===== config.mk =====
export PLATFORM = ihp-sg13g2
export DESIGN_NAME = order_fetch_flat
export DESIGN_NICKNAME = d
export VERILOG_FILES = /design/src/rtl/order_fetch_if.sv /design/src/rtl/order_fetch.sv /design/src/flat_wrapper.sv
export SDC_FILE = /design/constraint.sdc
export NUM_CORES = 1
export LEC_CHECK = 0
export BUFFER_PORTS_ARGS = -buffer_cell sg13g2_buf_2
export CORE_MARGIN = 30
export CORE_UTILIZATION = 50
export CTS_BUF_LIST = sg13g2_buf_8 sg13g2_buf_16
export DETAILED_ROUTE_END_ITERATION = 7
export PLACE_DENSITY = 0.8
export SYNTH_ARGS = -nofsm -noshare
export SYNTH_HDL_FRONTEND = slang
export SYNTH_SLANG_ARGS = --single-unit

===== constraint.sdc =====
create_clock -name clk -period 2.9 [get_ports clk]
set_input_delay 0.29 -clock clk [delete_from_list [all_inputs] [get_ports clk]]
set_output_delay 0.29 -clock clk [all_outputs]
set_load 0.05 [all_outputs]

===== src/rtl/order_fetch_if.sv =====
// rtl/order_fetch_if.sv - instruction memory read port (request/acknowledge)
interface order_fetch_if;
  logic        mem_req;
  logic [31:0] mem_addr;
  logic        mem_ack;
  logic [31:0] mem_data;

  modport master (output mem_req, output mem_addr, input mem_ack, input mem_data);
  modport slave  (input mem_req, input mem_addr, output mem_ack, output mem_data);
endinterface


===== src/rtl/order_fetch.sv =====
// rtl/order_fetch.sv - instruction fetch stage; ORDER_FETCH_PREFETCH_EN selects a 2-deep prefetch buffer
module order_fetch #(
  parameter logic [31:0] RESET_PC = 32'h0000_0000
) (
  input  logic          clk,
  input  logic          rst,
  order_fetch_if.master imem,
  input  logic          isStop,
  input  logic          jump_en,
  input  logic [31:0]   jump_addr,
  input  logic          irq,
  input  logic [7:0]    irq_num,
  output logic [31:0]   order,
  output logic [31:0]   thisOrderAddress,
  output logic          this_isRunning,
  output logic          interrupt,
  output logic [7:0]    interrupt_num
);

`ifdef ORDER_FETCH_PREFETCH_EN
  localparam int DEPTH = 2;
`else
  localparam int DEPTH = 1;
`endif
  localparam logic [1:0] DEPTH_C = 2'(DEPTH);

  typedef enum logic [1:0] {S_IDLE, S_REQ, S_DROP} state_t;

  state_t      state, state_nxt;
  logic [31:0] pc, pc_nxt;
  logic [31:0] addr_q, addr_nxt;
  logic [1:0]  count, count_nxt;
  logic [1:0]  occ_base;
  logic        push, pop;
  logic [31:0] buf_data [DEPTH];
  logic [31:0] buf_addr [DEPTH];
  logic        irq_pend;
  logic [7:0]  irq_pend_num;
  logic        tag;
  logic [7:0]  tag_num;

  assign imem.mem_req  = (state != S_IDLE);
  assign imem.mem_addr = addr_q;

  // A pending interrupt wins over a same-cycle request; otherwise the fresh one tags the pop.
  assign tag     = irq_pend | irq;
  assign tag_num = irq_pend ? irq_pend_num : irq_num;

  // Buffer bookkeeping: a redirect flushes, data returned for a redirected request is dropped.
  always_comb begin
    pop       = !jump_en && !isStop && (count != 2'd0);
    push      = (state == S_REQ) && imem.mem_ack && !jump_en;
    occ_base  = count - {1'b0, pop};
    count_nxt = jump_en ? 2'd0 : occ_base + {1'b0, push};
  end

  // Fetch FSM next state, fetch PC and the held request address.
  always_comb begin
    state_nxt = state;
    pc_nxt    = pc;
    addr_nxt  = addr_q;
    case (state)
      S_IDLE: begin
        if (jump_en) pc_nxt = jump_addr;
        addr_nxt = pc_nxt;
        if (count_nxt < DEPTH_C) state_nxt = S_REQ;
      end
      S_REQ: begin
        if (imem.mem_ack) begin
          pc_nxt    = jump_en ? jump_addr : pc + 32'd4;
          addr_nxt  = pc_nxt;
          state_nxt = (count_nxt < DEPTH_C) ? S_REQ : S_IDLE;
        end else if (jump_en) begin
          // The bus request must complete at its original address before refetching.
          pc_nxt    = jump_addr;
          state_nxt = S_DROP;
        end
      end
      S_DROP: begin
        if (jump_en) pc_nxt = jump_addr;
        if (imem.mem_ack) begin
          addr_nxt  = pc_nxt;
          state_nxt = S_REQ;
        end
      end
      default: state_nxt = S_IDLE;
    endcase
  end

  // Fetch state registers.
  always_ff @(posedge clk or negedge rst) begin
    if (!rst) begin
      state  <= S_IDLE;
      pc     <= RESET_PC;
      addr_q <= RESET_PC;
      count  <= 2'd0;
    end else begin
      state  <= state_nxt;
      pc     <= pc_nxt;
      addr_q <= addr_nxt;
      count  <= count_nxt;
    end
  end

  // Shift buffer: head is entry 0, a pop shifts down and a push lands after the survivors.
  always_ff @(posedge clk) begin
    if (pop) begin
      for (int i = 0; i < DEPTH - 1; i++) begin
        buf_data[i] <= buf_data[i+1];
        buf_addr[i] <= buf_addr[i+1];
      end
    end
    if (push) begin
      for (int i = 0; i < DEPTH; i++) begin
        if (occ_base == 2'(i)) begin
          buf_data[i] <= imem.mem_data;
          buf_addr[i] <= addr_q;
        end
      end
    end
  end

  // Interrupt pending latch: first request wins until it is attached to a popped slot.
  always_ff @(posedge clk or negedge rst) begin
    if (!rst) begin
      irq_pend     <= 1'b0;
      irq_pend_num <= 8'd0;
    end else if (pop) begin
      irq_pend <= 1'b0;
    end else if (irq && !irq_pend) begin
      irq_pend     <= 1'b1;
      irq_pend_num <= irq_num;
    end
  end

  // Decode slot register: redirect forces a bubble, stall holds, otherwise pop or bubble.
  always_ff @(posedge clk or negedge rst) begin
    if (!rst) begin
      order            <= 32'd0;
      thisOrderAddress <= 32'd0;
      this_isRunning   <= 1'b0;
      interrupt        <= 1'b0;
      interrupt_num    <= 8'd0;
    end else if (jump_en) begin
      order          <= 32'd0;
      this_isRunning <= 1'b0;
      interrupt      <= 1'b0;
      interrupt_num  <= 8'd0;
    end else if (!isStop) begin
      if (count != 2'd0) begin
        order            <= buf_data[0];
        thisOrderAddress <= buf_addr[0];
        this_isRunning   <= 1'b1;
        interrupt        <= tag;
        interrupt_num    <= tag ? tag_num : 8'd0;
      end else begin
        order          <= 32'd0;
        this_isRunning <= 1'b0;
        interrupt      <= 1'b0;
        interrupt_num  <= 8'd0;
      end
    end
  end

endmodule


===== src/flat_wrapper.sv =====
// flat-port wrapper written by rule: the top's interface ports become plain ports
module order_fetch_flat 
#(
  parameter logic [31:0] RESET_PC = 32'h0000_0000
)
  (clk, rst, isStop, jump_en, jump_addr, irq, irq_num, order, thisOrderAddress, this_isRunning, interrupt, interrupt_num, imem_mem_req, imem_mem_addr, imem_mem_ack, imem_mem_data);
  order_fetch_if imem_i ();
  input  logic clk;
  input  logic rst;
  input  logic isStop;
  input  logic jump_en;
  input  logic [31:0] jump_addr;
  input  logic irq;
  input  logic [7:0] irq_num;
  output logic [31:0] order;
  output logic [31:0] thisOrderAddress;
  output logic this_isRunning;
  output logic interrupt;
  output logic [7:0] interrupt_num;
  output wire logic [$bits(imem_i.mem_req)-1:0] imem_mem_req;
  output wire logic [$bits(imem_i.mem_addr)-1:0] imem_mem_addr;
  input wire logic [$bits(imem_i.mem_ack)-1:0] imem_mem_ack;
  input wire logic [$bits(imem_i.mem_data)-1:0] imem_mem_data;
  assign imem_mem_req = imem_i.mem_req;
  assign imem_mem_addr = imem_i.mem_addr;
  assign imem_i.mem_ack = imem_mem_ack;
  assign imem_i.mem_data = imem_mem_data;
  order_fetch #(.RESET_PC(RESET_PC)) u_core (.clk(clk), .rst(rst), .imem(imem_i), .isStop(isStop), .jump_en(jump_en), .jump_addr(jump_addr), .irq(irq), .irq_num(irq_num), .order(order), .thisOrderAddress(thisOrderAddress), .this_isRunning(this_isRunning), .interrupt(interrupt), .interrupt_num(interrupt_num));
endmodule

==> results of run 1 <==
-- where the power goes --
part | internal, W | switching, W
Clock | 0.00152 | 0.000825
Combinational | 0.000990 | 0.00165
Sequential | 0.00552 | 0.000514
-- final timing paths --
kind,from,depth (start not counted),endpoint,slack (ns)
min in group asynchronous,rst,1,u_core.imem.mem_addr[17],0.24
max,u_core.state[0],6,u_core.buf_data[0][30],0.92
max in group asynchronous,rst,4,u_core.pc[26],1.81
max reg2reg,u_core.state[0],6,u_core.buf_data[0][30],0.92
min reg2reg,u_core.interrupt_num[5],2,u_core.interrupt_num[5],0.29
min,imem_mem_data[5],2,u_core.buf_data[0][5],0.18
-- synthesized netlist by cell type (all sizes together), types with 16 or more instances --
library cell  number  area (um^2)
o21ai             83          753
nor3              26          243
a22oi             51          553
nand3             21          191
inv               50          272
a21oi             42          381
a21o              16          203
dfrbpq           215        10500
nand2             68          497
buf               84          795
nor2              43          319
mux2             121         2200
and2              24          218
-- flip-flops by register name, summed over array words and instances, names as in the netlist, 8 cells and up --
register and flops:
u_core.buf_data 32, u_core.interrupt_num 8, u_core.pc 32, u_core.irq_pend_num 8, u_core.thisOrderAddress 32, u_core.imem.mem_addr 32, u_core.order 32, u_core.buf_addr 32
-- logic make-up (layout without fill, tap and decap cells) --
kind of cell / count (synthesis) / count (layout) / synth area share [%]
XOR/XNOR: 10 / 10 / 0.795
AND/OR/NAND/NOR: 247 / 247 / 12.2
AO/OA/AOI/OAI: 205 / 205 / 11.4
multiplexers: 121 / 121 / 12.0
flip-flops: 215 / 215 / 57.7
other: 1 / 64 / 0.0398
buffers and inverters: 134 / 364 / 5.85
-- cell type report --
type	count	area (um^2)
inverter	50	272
multi-input combinational	583	6650
clock buffer	33	1390
clock inverter	1	5.44
sequential	215	10500
timing repair buffer	280	2370
tie	64	464
fill	1749	14300
-- per-layer routing --
| layer | up-vias | track usage [%] |
|---|---|---|
| Metal1 | 3965 | - |
| Metal2 | 3619 | 19.7 |
| Metal3 | 214 | 12.9 |
| Metal5 | - | 0 |
| Metal4 | 4 | 0.166 |
-- critical path: stages (launching register included) --
cell	delay, ns
dfrbpq_1	0.23
nand3b_1	0.37
nor2_2	0.24
and2_1	0.32
buf_1	0.25
buf_1	0.25
mux2_1	0.21
-- metrics by stage --
stage	hold WS [ns]	std cells	instance area [um^2]	utilization, %
6_report	0.183	1226	21700	60.2
5_1_grt	0.153	1226	21700	60.2
4_1_cts	0.161	1226	21700	60.2
3_5_place_dp	0.277	1192	20300	56.3
3_3_place_gp	0.272	1192	20300	56.3
2_1_floorplan	0.280	996	18700	-
==> flow_summary.yaml, run 1 <==
global_route:
  grt_antenna_before_repair: 0
  grt_pass1_wl_um: 58100
  grt_start_max_net_pins: 9
  groute.usage.overall_pct: 8.01
  vias_in_the_first_global_route: 7858
  grt.overflow.total: 0
min_path:
  hold_wc_path_type: "input port to register"
yosys:
  ys_seq_elements: 215
  syn-instance-count: 933
  synthesis.area_per_instance_um2: 19.6
  synth_area_um2: 18300
  synth.distinct_cells: 34
  synthFlopType: "dfrbpq_1"
  synth.yosys.warnings: 1
  synth_seq_area_share_pct: 57.7
floorplanning:
  die_width_um: 251
  fp.dieArea_um2: 63000
  die_h_um: 251
  io_pins: 185
  start_util_pct: 50.7
  placement_rows: 50
  design.core.area_um2: 36000
  tap_cells: 0
pwr:
  power_leakage_nw: 1050
  irDropWorstVdd_mv: 6.28
  power_density_nw_per_um2: 508
  total_power_w: 0.0110
layout:
  area_growth_syn_to_layout_pct: 18.8
  most-common-layout-cells: "215 x dfrbpq_1, 185 x buf_2, 120 x mux2_1"
  mostFrequentLayoutCell: "dfrbpq_1"
  layout-drive-gt1-share_pct: 18.7
  fin_nets: 1304
  antenna_cells_inserted: 0
clock_tree:
  clk_pin_slew_worst_paths_ns: 0.03
  cts_sinks: 215
  cts_buffer_depth: 3
  insertion_delay_ns: 0.30
  cts_hold_repair.buffers: 0
  post_cts_resize_count: 0
  cts-htree-levels: 2
  cts_post_setup_buffers_inserted: 0
  tritoncts: "done"
  cts-buffers-inserted: 32
  cts_root_buffer: "buf_8"
place:
  post_placement_worst_setup_slack_ns: 0.782
  port-buffer-count: 184
  placed_wire_length_estimate_um: 31300
  place.gp.congestion: 0.555
setup_path:
  cp.required_ns: 3.07
  startpoint_type_of_the_worst_setup_path: "register"
  critPathArrivalTime_ns: 2.16
  cp-end-kind: "register"
  timing_worst_setup_path_type: "register to register"
  crit_path_max_fanout: 8
sta:
  finalCriticalPeriod_ns: 1.98
  drv_fanout: 0
  timing_max_transition_violations_final: 0
  clock.fmax_ghz: 0.504
  timing_worst_slew_pin_value_ns: 0.491
  setup_repair_after_global_routing_missed_its_margin: "no"
  relSlewSlack_pct: 80.4
  setup_slack_ns: 0.916
  fin_worst_skew_ns: 0.00781
  hold_violations: 0
  totalNegativeSetupSlack_ns: 0
  finalSetupViolations: 0
  final_period_utilization_pct: 68.4
detailed_routing:
  metal3WireLength_um: 18100
  dr.first_iter.drc_count: 517
  top_layer_used: "Metal5"
  dr_total_vias: 7802
  route.layer.metal2.wl_um: 20200
  metal4_routed_wirelength_um: 1070
  route.final.wire_length_um: 39300
  antenna_violating_nets_post_route: 0
  drt-wirelength-per-cell_um: 32.1
  drc: 0
  via_per_inst: 6.36
  detailedRoute.firstPassIterationCount: 5
flow_run:
  drv_cap: 0
status:
  outcome: "completed"
Note: power is estimated with default switching activity, not from simulation.
==> inputs of run 2 (changes only) <==
ABC_AREA = 1   (was unset)
clock period = 2 ns   (was 2.9 ns; I/O delays follow)
==> run 2 against run 1 <==
Non-clock buffer count up 21. Synthesized cell count rose by 15%. Clock power rose by 45%. Sequential share of layout area down 0.46 points. Final cell count rose by 15%. Design area is 0.95% higher. Combinational power grew 81%. Worst hold slack worse by 0.10 ns. Critical endpoint is now u_core.pc[31]. Via count grew 6.3%. Synthesized area shrank 1.4%. Register-to-register slack worse by 0.60 ns. Setup slack got worse by 0.60 ns.
==> flow_summary.yaml, run 2 <==
sta:
  totalNegativeSetupSlack_ns: 0
  timing_worst_slew_pin_value_ns: 0.484
  finalCriticalPeriod_ns: 1.68
  final_period_utilization_pct: 84.2
  hold_ws_ns: 0.0782
  relSlewSlack_pct: 80.7
  drv_fanout: 0
  clock.fmax_ghz: 0.594
  setup_repair_after_global_routing_missed_its_margin: "no"
  finalSetupViolations: 0
  fin_worst_skew_ns: 0.00721
  timing_max_transition_violations_final: 0
  hold_violations: 0
clock_tree:
  cts-htree-levels: 2
  cts_sinks: 215
  cts_root_buffer: "buf_8"
  cts-buffers-inserted: 32
  cts_buffer_depth: 3
  post_cts_resize_count: 0
  cts_hold_repair.buffers: 0
  clk_pin_slew_worst_paths_ns: 0.03
  tritoncts: "done"
  insertion_delay_ns: 0.30
  cts_post_setup_buffers_inserted: 0
detailed_routing:
  drt-wirelength-per-cell_um: 28.1
  route.final.wire_length_um: 39500
  dr.first_iter.drc_count: 488
  dr_total_vias: 8290
  detailedRoute.firstPassIterationCount: 5
  drc: 0
  via_per_inst: 5.88
  antenna_violating_nets_post_route: 0
layout:
  layout-drive-gt1-share_pct: 17.5
  most-common-layout-cells: "215 x dfrbpq_1, 189 x nand2_1, 189 x buf_2"
  antenna_cells_inserted: 0
  area_growth_syn_to_layout_pct: 21.6
  mostFrequentLayoutCell: "dfrbpq_1"
  fin_nets: 1487
  instances_no_fill: 1409
  finish.utilization_pct: 61.2
yosys:
  ys_seq_elements: 215
  synth_area_um2: 18000
  synth.top_cells.by_area: "dfrbpq_1 59%, o21ai_1 7.7%, nand2_1 7.6%"
  syn-instance-count: 1074
  synth.yosys.warnings: 1
  synth_top_cell_area_share_pct: 58.5
  synthFlopType: "dfrbpq_1"
  synth.distinct_cells: 25
  synth.top_cells.by_count: "215 x dfrbpq_1, 189 x nand2_1, 152 x o21ai_1"
  synth_seq_area_share_pct: 58.5
  yosys.area.top_type: "dfrbpq_1"
  synthesis.area_per_instance_um2: 16.8
  synthMostInstantiatedCell: "dfrbpq_1"
flow_run:
  drv_cap: 0
global_route:
  grt_antenna_before_repair: 0
  grt.overflow.total: 0
  grtUsagemetal3_pct: 13.6
  grt_start_max_net_pins: 9
  groute.layer.metal4.usage_pct: 0.0905
  busiest_layer: "Metal2"
  vias_in_the_first_global_route: 8458
  groute.usage.overall_pct: 8.21
  grtUsagemetal2_pct: 19.8
  grt_pass1_wl_um: 59500
floorplanning:
  start_util_pct: 50.3
  fp.dieArea_um2: 62400
  die_h_um: 250
  tap_cells: 0
  die_width_um: 250
  placement_rows: 50
  design.core.area_um2: 35700
  io_pins: 185
pwr:
  power_density_nw_per_um2: 774
  total_power_w: 0.0169
  power_leakage_nw: 1020
  irDropWorstVdd_mv: 14.6
place:
  placed_wire_length_estimate_um: 31900
  placedCellCount: 1375
  port-buffer-count: 184
  place.gp.congestion: 0.540
setup_path:
  worst-r2r-setup-slack_ns: 0.32
  ff_to_ff_path_depth: 12
  startpoint_type_of_the_worst_setup_path: "register"
  worstReg2RegEnd: "u_core.pc[31]"
  cp.required_ns: 2.18
  max_stage_delay_ns: 0.24
  cp-end-kind: "register"
  critPathArrivalTime_ns: 1.86
  crit_path_max_fanout: 5
  worstPathCellList: "nand2_1, nor2_1, nand3_1, nor3_2, nand4_1, nor2_2, nand2_2, nor2b_2, nand4_1, nand3_1, nand2_2, nand2_2"
  critPathMostFrequentCell: "nand2_2"
  regToRegStartpoint: "u_core.pc[5]"
  slowest_stage: "nand4_1"
  timing_worst_setup_path_type: "register to register"
min_path:
  worst_hold_path.endpoint: "u_core.buf_data[0][23]"
  min_from: "imem_mem_data[23]"
  hold_wc_path_type: "input port to register"
  hold_path_depth: 3
status:
  outcome: "completed"
[run 2: how the worst max path moves through the flow]
stage / from / end / slack (ns)
final: u_core.pc[5] / u_core.pc[31] / 0.32
after global routing: u_core.state[0] / u_core.buf_data[0][14] / 0.10
after global placement: jump_en / u_core.imem.mem_addr[10] / 0.36
after floorplan: u_core.pc[5] / u_core.imem.mem_addr[31] / 0.66
after detailed placement: jump_en / u_core.state[1] / 0.27
after CTS: u_core.state[0] / u_core.buf_data[0][24] / 0.34
[run 2: where the power goes]
group	switching, W	internal [W]	total, W
Clock	0.00119	0.00221	0.00340
Sequential	0.000568	0.00818	0.00875
Combinational	0.00327	0.00152	0.00479
Total	0.00503	0.0119	0.0169
[run 2: metal layers]
layer / vias to the layer above / part of all wire, % / wire, um
Metal5: - / 0 / 0
Metal4: 0 / 2.9 / 1160
Metal3: 243 / 47 / 18500
Metal2: 3729 / 50 / 19900
Metal1: 4318 / - / -
[run 2: kinds of logic after synthesis]
| kind of cell | Yosys count | synth area share, % |
|---|---|---|
| AOI/OAI and AO/OA | 300 | 15.7 |
| and+or+nand+nor | 325 | 14.2 |
| other | 1 | 0.0403 |
| buffers and inverters | 181 | 6.33 |
| DFF | 215 | 58.5 |
| muxes | 52 | 5.24 |
[run 2: final cells by class]
class / count / area [um^2]
flip-flops and latches: 215 / 10500
fillers: 1775 / 13900
multi-input cells: 677 / 6320
clock buffers: 33 / 1390
repair buffers: 301 / 2530
clock inverters: 1 / 5.44
tie cells: 64 / 464
inverters: 118 / 650
[run 2: critical path: cells and delay by family (launching register included)]
kind | cells | cell delay, ns
AND/OR/NAND/NOR | 12 | 1.35
flip-flops | 1 | 0.23
[run 2: metrics by stage]
step                cell area, um^2  setup WS (ns)
finish                        21900          0.315
floorplan                     18500          0.657
global placement              20500          0.360
CTS                           21900          0.336
detailed placement            20500          0.272
global route                  21900          0.101
==> inputs of run 3 (changes only) <==
PLACE_DENSITY = 0.83   (was 0.8)
clock period = 1.47 ns   (was 2 ns; I/O delays follow)
==> run 3 against run 2 <==
Sequential share of layout area is 1.3 points lower. Design area grew 2.8%. The flow now finishes with violations (setup timing). Non-clock buffer count is 47 higher. Die area did not move. Setup slack worse by 0.38 ns. Largest power group unchanged. Largest cell class unchanged. Wire length increased by 2.4%. Critical path type unchanged.
==> flow_summary.yaml, run 3 (same netlist as run 2, synthesis figures left out) <==
sta:
  timing_worst_slew_pin_value_ns: 0.296
  clock.fmax_ghz: 0.654
  hold_violations: 0
  finalCriticalPeriod_ns: 1.53
  relSlewSlack_pct: 88.2
  setup_repair_after_global_routing_missed_its_margin: "yes"
  timing_max_transition_violations_final: 0
  fin_worst_skew_ns: 0.00782
  finalSetupViolations: 14
  final_period_utilization_pct: 104
  setup_slack_ns: -0.0600
  drv_fanout: 0
clock_tree:
  cts_root_buffer: "buf_8"
  cts_buffer_depth: 3
  cts-buffers-inserted: 32
  insertion_delay_ns: 0.30
  cts_sinks: 215
  tritoncts: "done"
  cts_hold_repair.buffers: 0
  clk_pin_slew_worst_paths_ns: 0.03
  cts-htree-levels: 2
place:
  post_placement_worst_setup_slack_ns: -0.0606
  port-buffer-count: 184
  area_after_dpl_um2: 20900
  placed_wire_length_estimate_um: 32300
  place.gp.congestion: 0.554
layout:
  mostFrequentLayoutCell: "dfrbpq_1"
  antenna_cells_inserted: 0
  layout-drive-gt1-share_pct: 20.9
  most-common-layout-cells: "211 x dfrbpq_1, 202 x buf_2, 177 x nand2_1"
  fin_nets: 1534
  area_growth_syn_to_layout_pct: 25.0
  fillCellCount: 1767
  postLayoutCellArea_um2: 22500
status:
  failed_checks: "setup timing"
  outcome: "complete, but fails checks"
global_route:
  vias_in_the_first_global_route: 8549
  grt_pass1_wl_um: 60200
  grt.overflow.total: 0
  grt_start_max_net_pins: 9
  grt_antenna_before_repair: 0
  groute.usage.overall_pct: 8.30
min_path:
  worst_hold_path.endpoint: "u_core.buf_data[0][17]"
  min_from: "imem_mem_data[17]"
  hold_path_depth: 3
  hold_wc_path_type: "input port to register"
floorplanning:
  die_h_um: 250
  start_util_pct: 50.3
  fp.dieArea_um2: 62400
  design.core.area_um2: 35700
  die_width_um: 250
  placement_rows: 50
  tap_cells: 0
  io_pins: 185
setup_path:
  worstReg2RegEnd: "u_core.imem.mem_addr[31]"
  cp-end-kind: "register"
  regToRegStartpoint: "u_core.pc[5]"
  timing_worst_setup_path_type: "register to register"
  crit_path_max_fanout: 4
  cp.required_ns: 1.65
  worst-r2r-setup-slack_ns: -0.06
  startpoint_type_of_the_worst_setup_path: "register"
  ff_to_ff_path_depth: 14
  critPathArrivalTime_ns: 1.71
detailed_routing:
  drc: 0
  metal3WireLength_um: 18800
  dr_total_vias: 8544
  route.layer.metal2.wl_um: 20200
  dr.first_iter.drc_count: 481
  drt-wirelength-per-cell_um: 27.8
  top_layer_used: "Metal5"
  via_per_inst: 5.87
  metal4_routed_wirelength_um: 1520
  detailedRoute.firstPassIterationCount: 5
  route.final.wire_length_um: 40500
  antenna_violating_nets_post_route: 0
pwr:
  irDropWorstVdd_mv: 21.6
  power_leakage_nw: 984
  power_density_nw_per_um2: 1040
  total_power_w: 0.0233
flow_run:
  drv_cap: 0
-- run 3: changes by cell type in the layout (fill, tap and decap cells not counted), sizes merged --
cell and delta:
buf +47
-- run 3: critical path, stage by stage, from the launching register on --
cell and delay (ns):
dfrbpq_1 0.18, nand2_1 0.07, nor2_2 0.06, nand3_1 0.10
buf_4 0.10, nor3_2 0.06, nand4_1 0.11, buf_2 0.13
nor2_2 0.07, nand2_2 0.07, nor2b_2 0.11, nand4_1 0.17
nand3_1 0.08, nand2_2 0.06, nand2_2 0.03
-- run 3: metrics by stage --
step | setup TNS (ns) | hold WS (ns) | std cells | util, %
after global routing | -3.57 | 0.000451 | 1456 | 62.9
after detailed placement | -0.150 | 0.280 | 1407 | 58.4
after CTS | -0.0347 | 0.00478 | 1447 | 62.5
after global placement | 0 | 0.276 | 1407 | 58.4
final | -0.392 | 0.0287 | 1456 | 62.9
after floorplan | 0 | 0.244 | 1137 | -
-- run 3: cell type report --
| cell class | instances | area, um^2 | area share (%) |
|---|---|---|---|
| tie | 64 | 464 | 2.07 |
| multi-input combinational | 677 | 6420 | 28.5 |
| clock inverter | 1 | 5.44 | 0.0242 |
| timing repair buffer | 348 | 3020 | 13.4 |
| sequential | 215 | 10500 | 46.9 |
| clock buffer | 33 | 1390 | 6.17 |
| inverter | 118 | 651 | 2.90 |
-- run 3: repair_timing --
| item | 4_1_cts | 5_1_grt |
|---|---|---|
| pin swaps | 3 | 17 |
| setup endpoints to repair | 14 | 62 |
| gates resized for setup | 5 | 26 |
| setup buffers | 6 | 12 |
-- run 3: worst max path at each step --
stage | depth (start not counted) | from | to | slack, ns
after CTS | 14 | u_core.pc[9] | u_core.pc[29] | -0.01
after floorplan | 12 | u_core.pc[5] | u_core.imem.mem_addr[31] | 0.13
after detailed placement | 13 | u_core.pc[10] | u_core.pc[29] | -0.06
final | 14 | u_core.pc[5] | u_core.imem.mem_addr[31] | -0.06
after global placement | 13 | u_core.pc[10] | u_core.imem.mem_addr[21] | 0.006
after global routing | 14 | u_core.pc[5] | u_core.imem.mem_addr[31] | -0.19
-- run 3: metal layers --
layer | vias to the layer above | global-route usage [%]
Metal5 | - | 0
Metal4 | 2 | 0.132
Metal3 | 257 | 13.9
Metal2 | 3853 | 19.8
Metal1 | 4432 | -
-- run 3: power breakdown --
part	switching, W	internal, W	total, W
sequential	0.000776	0.0111	0.0119
clock	0.00162	0.00300	0.00462
combinational	0.00457	0.00221	0.00678
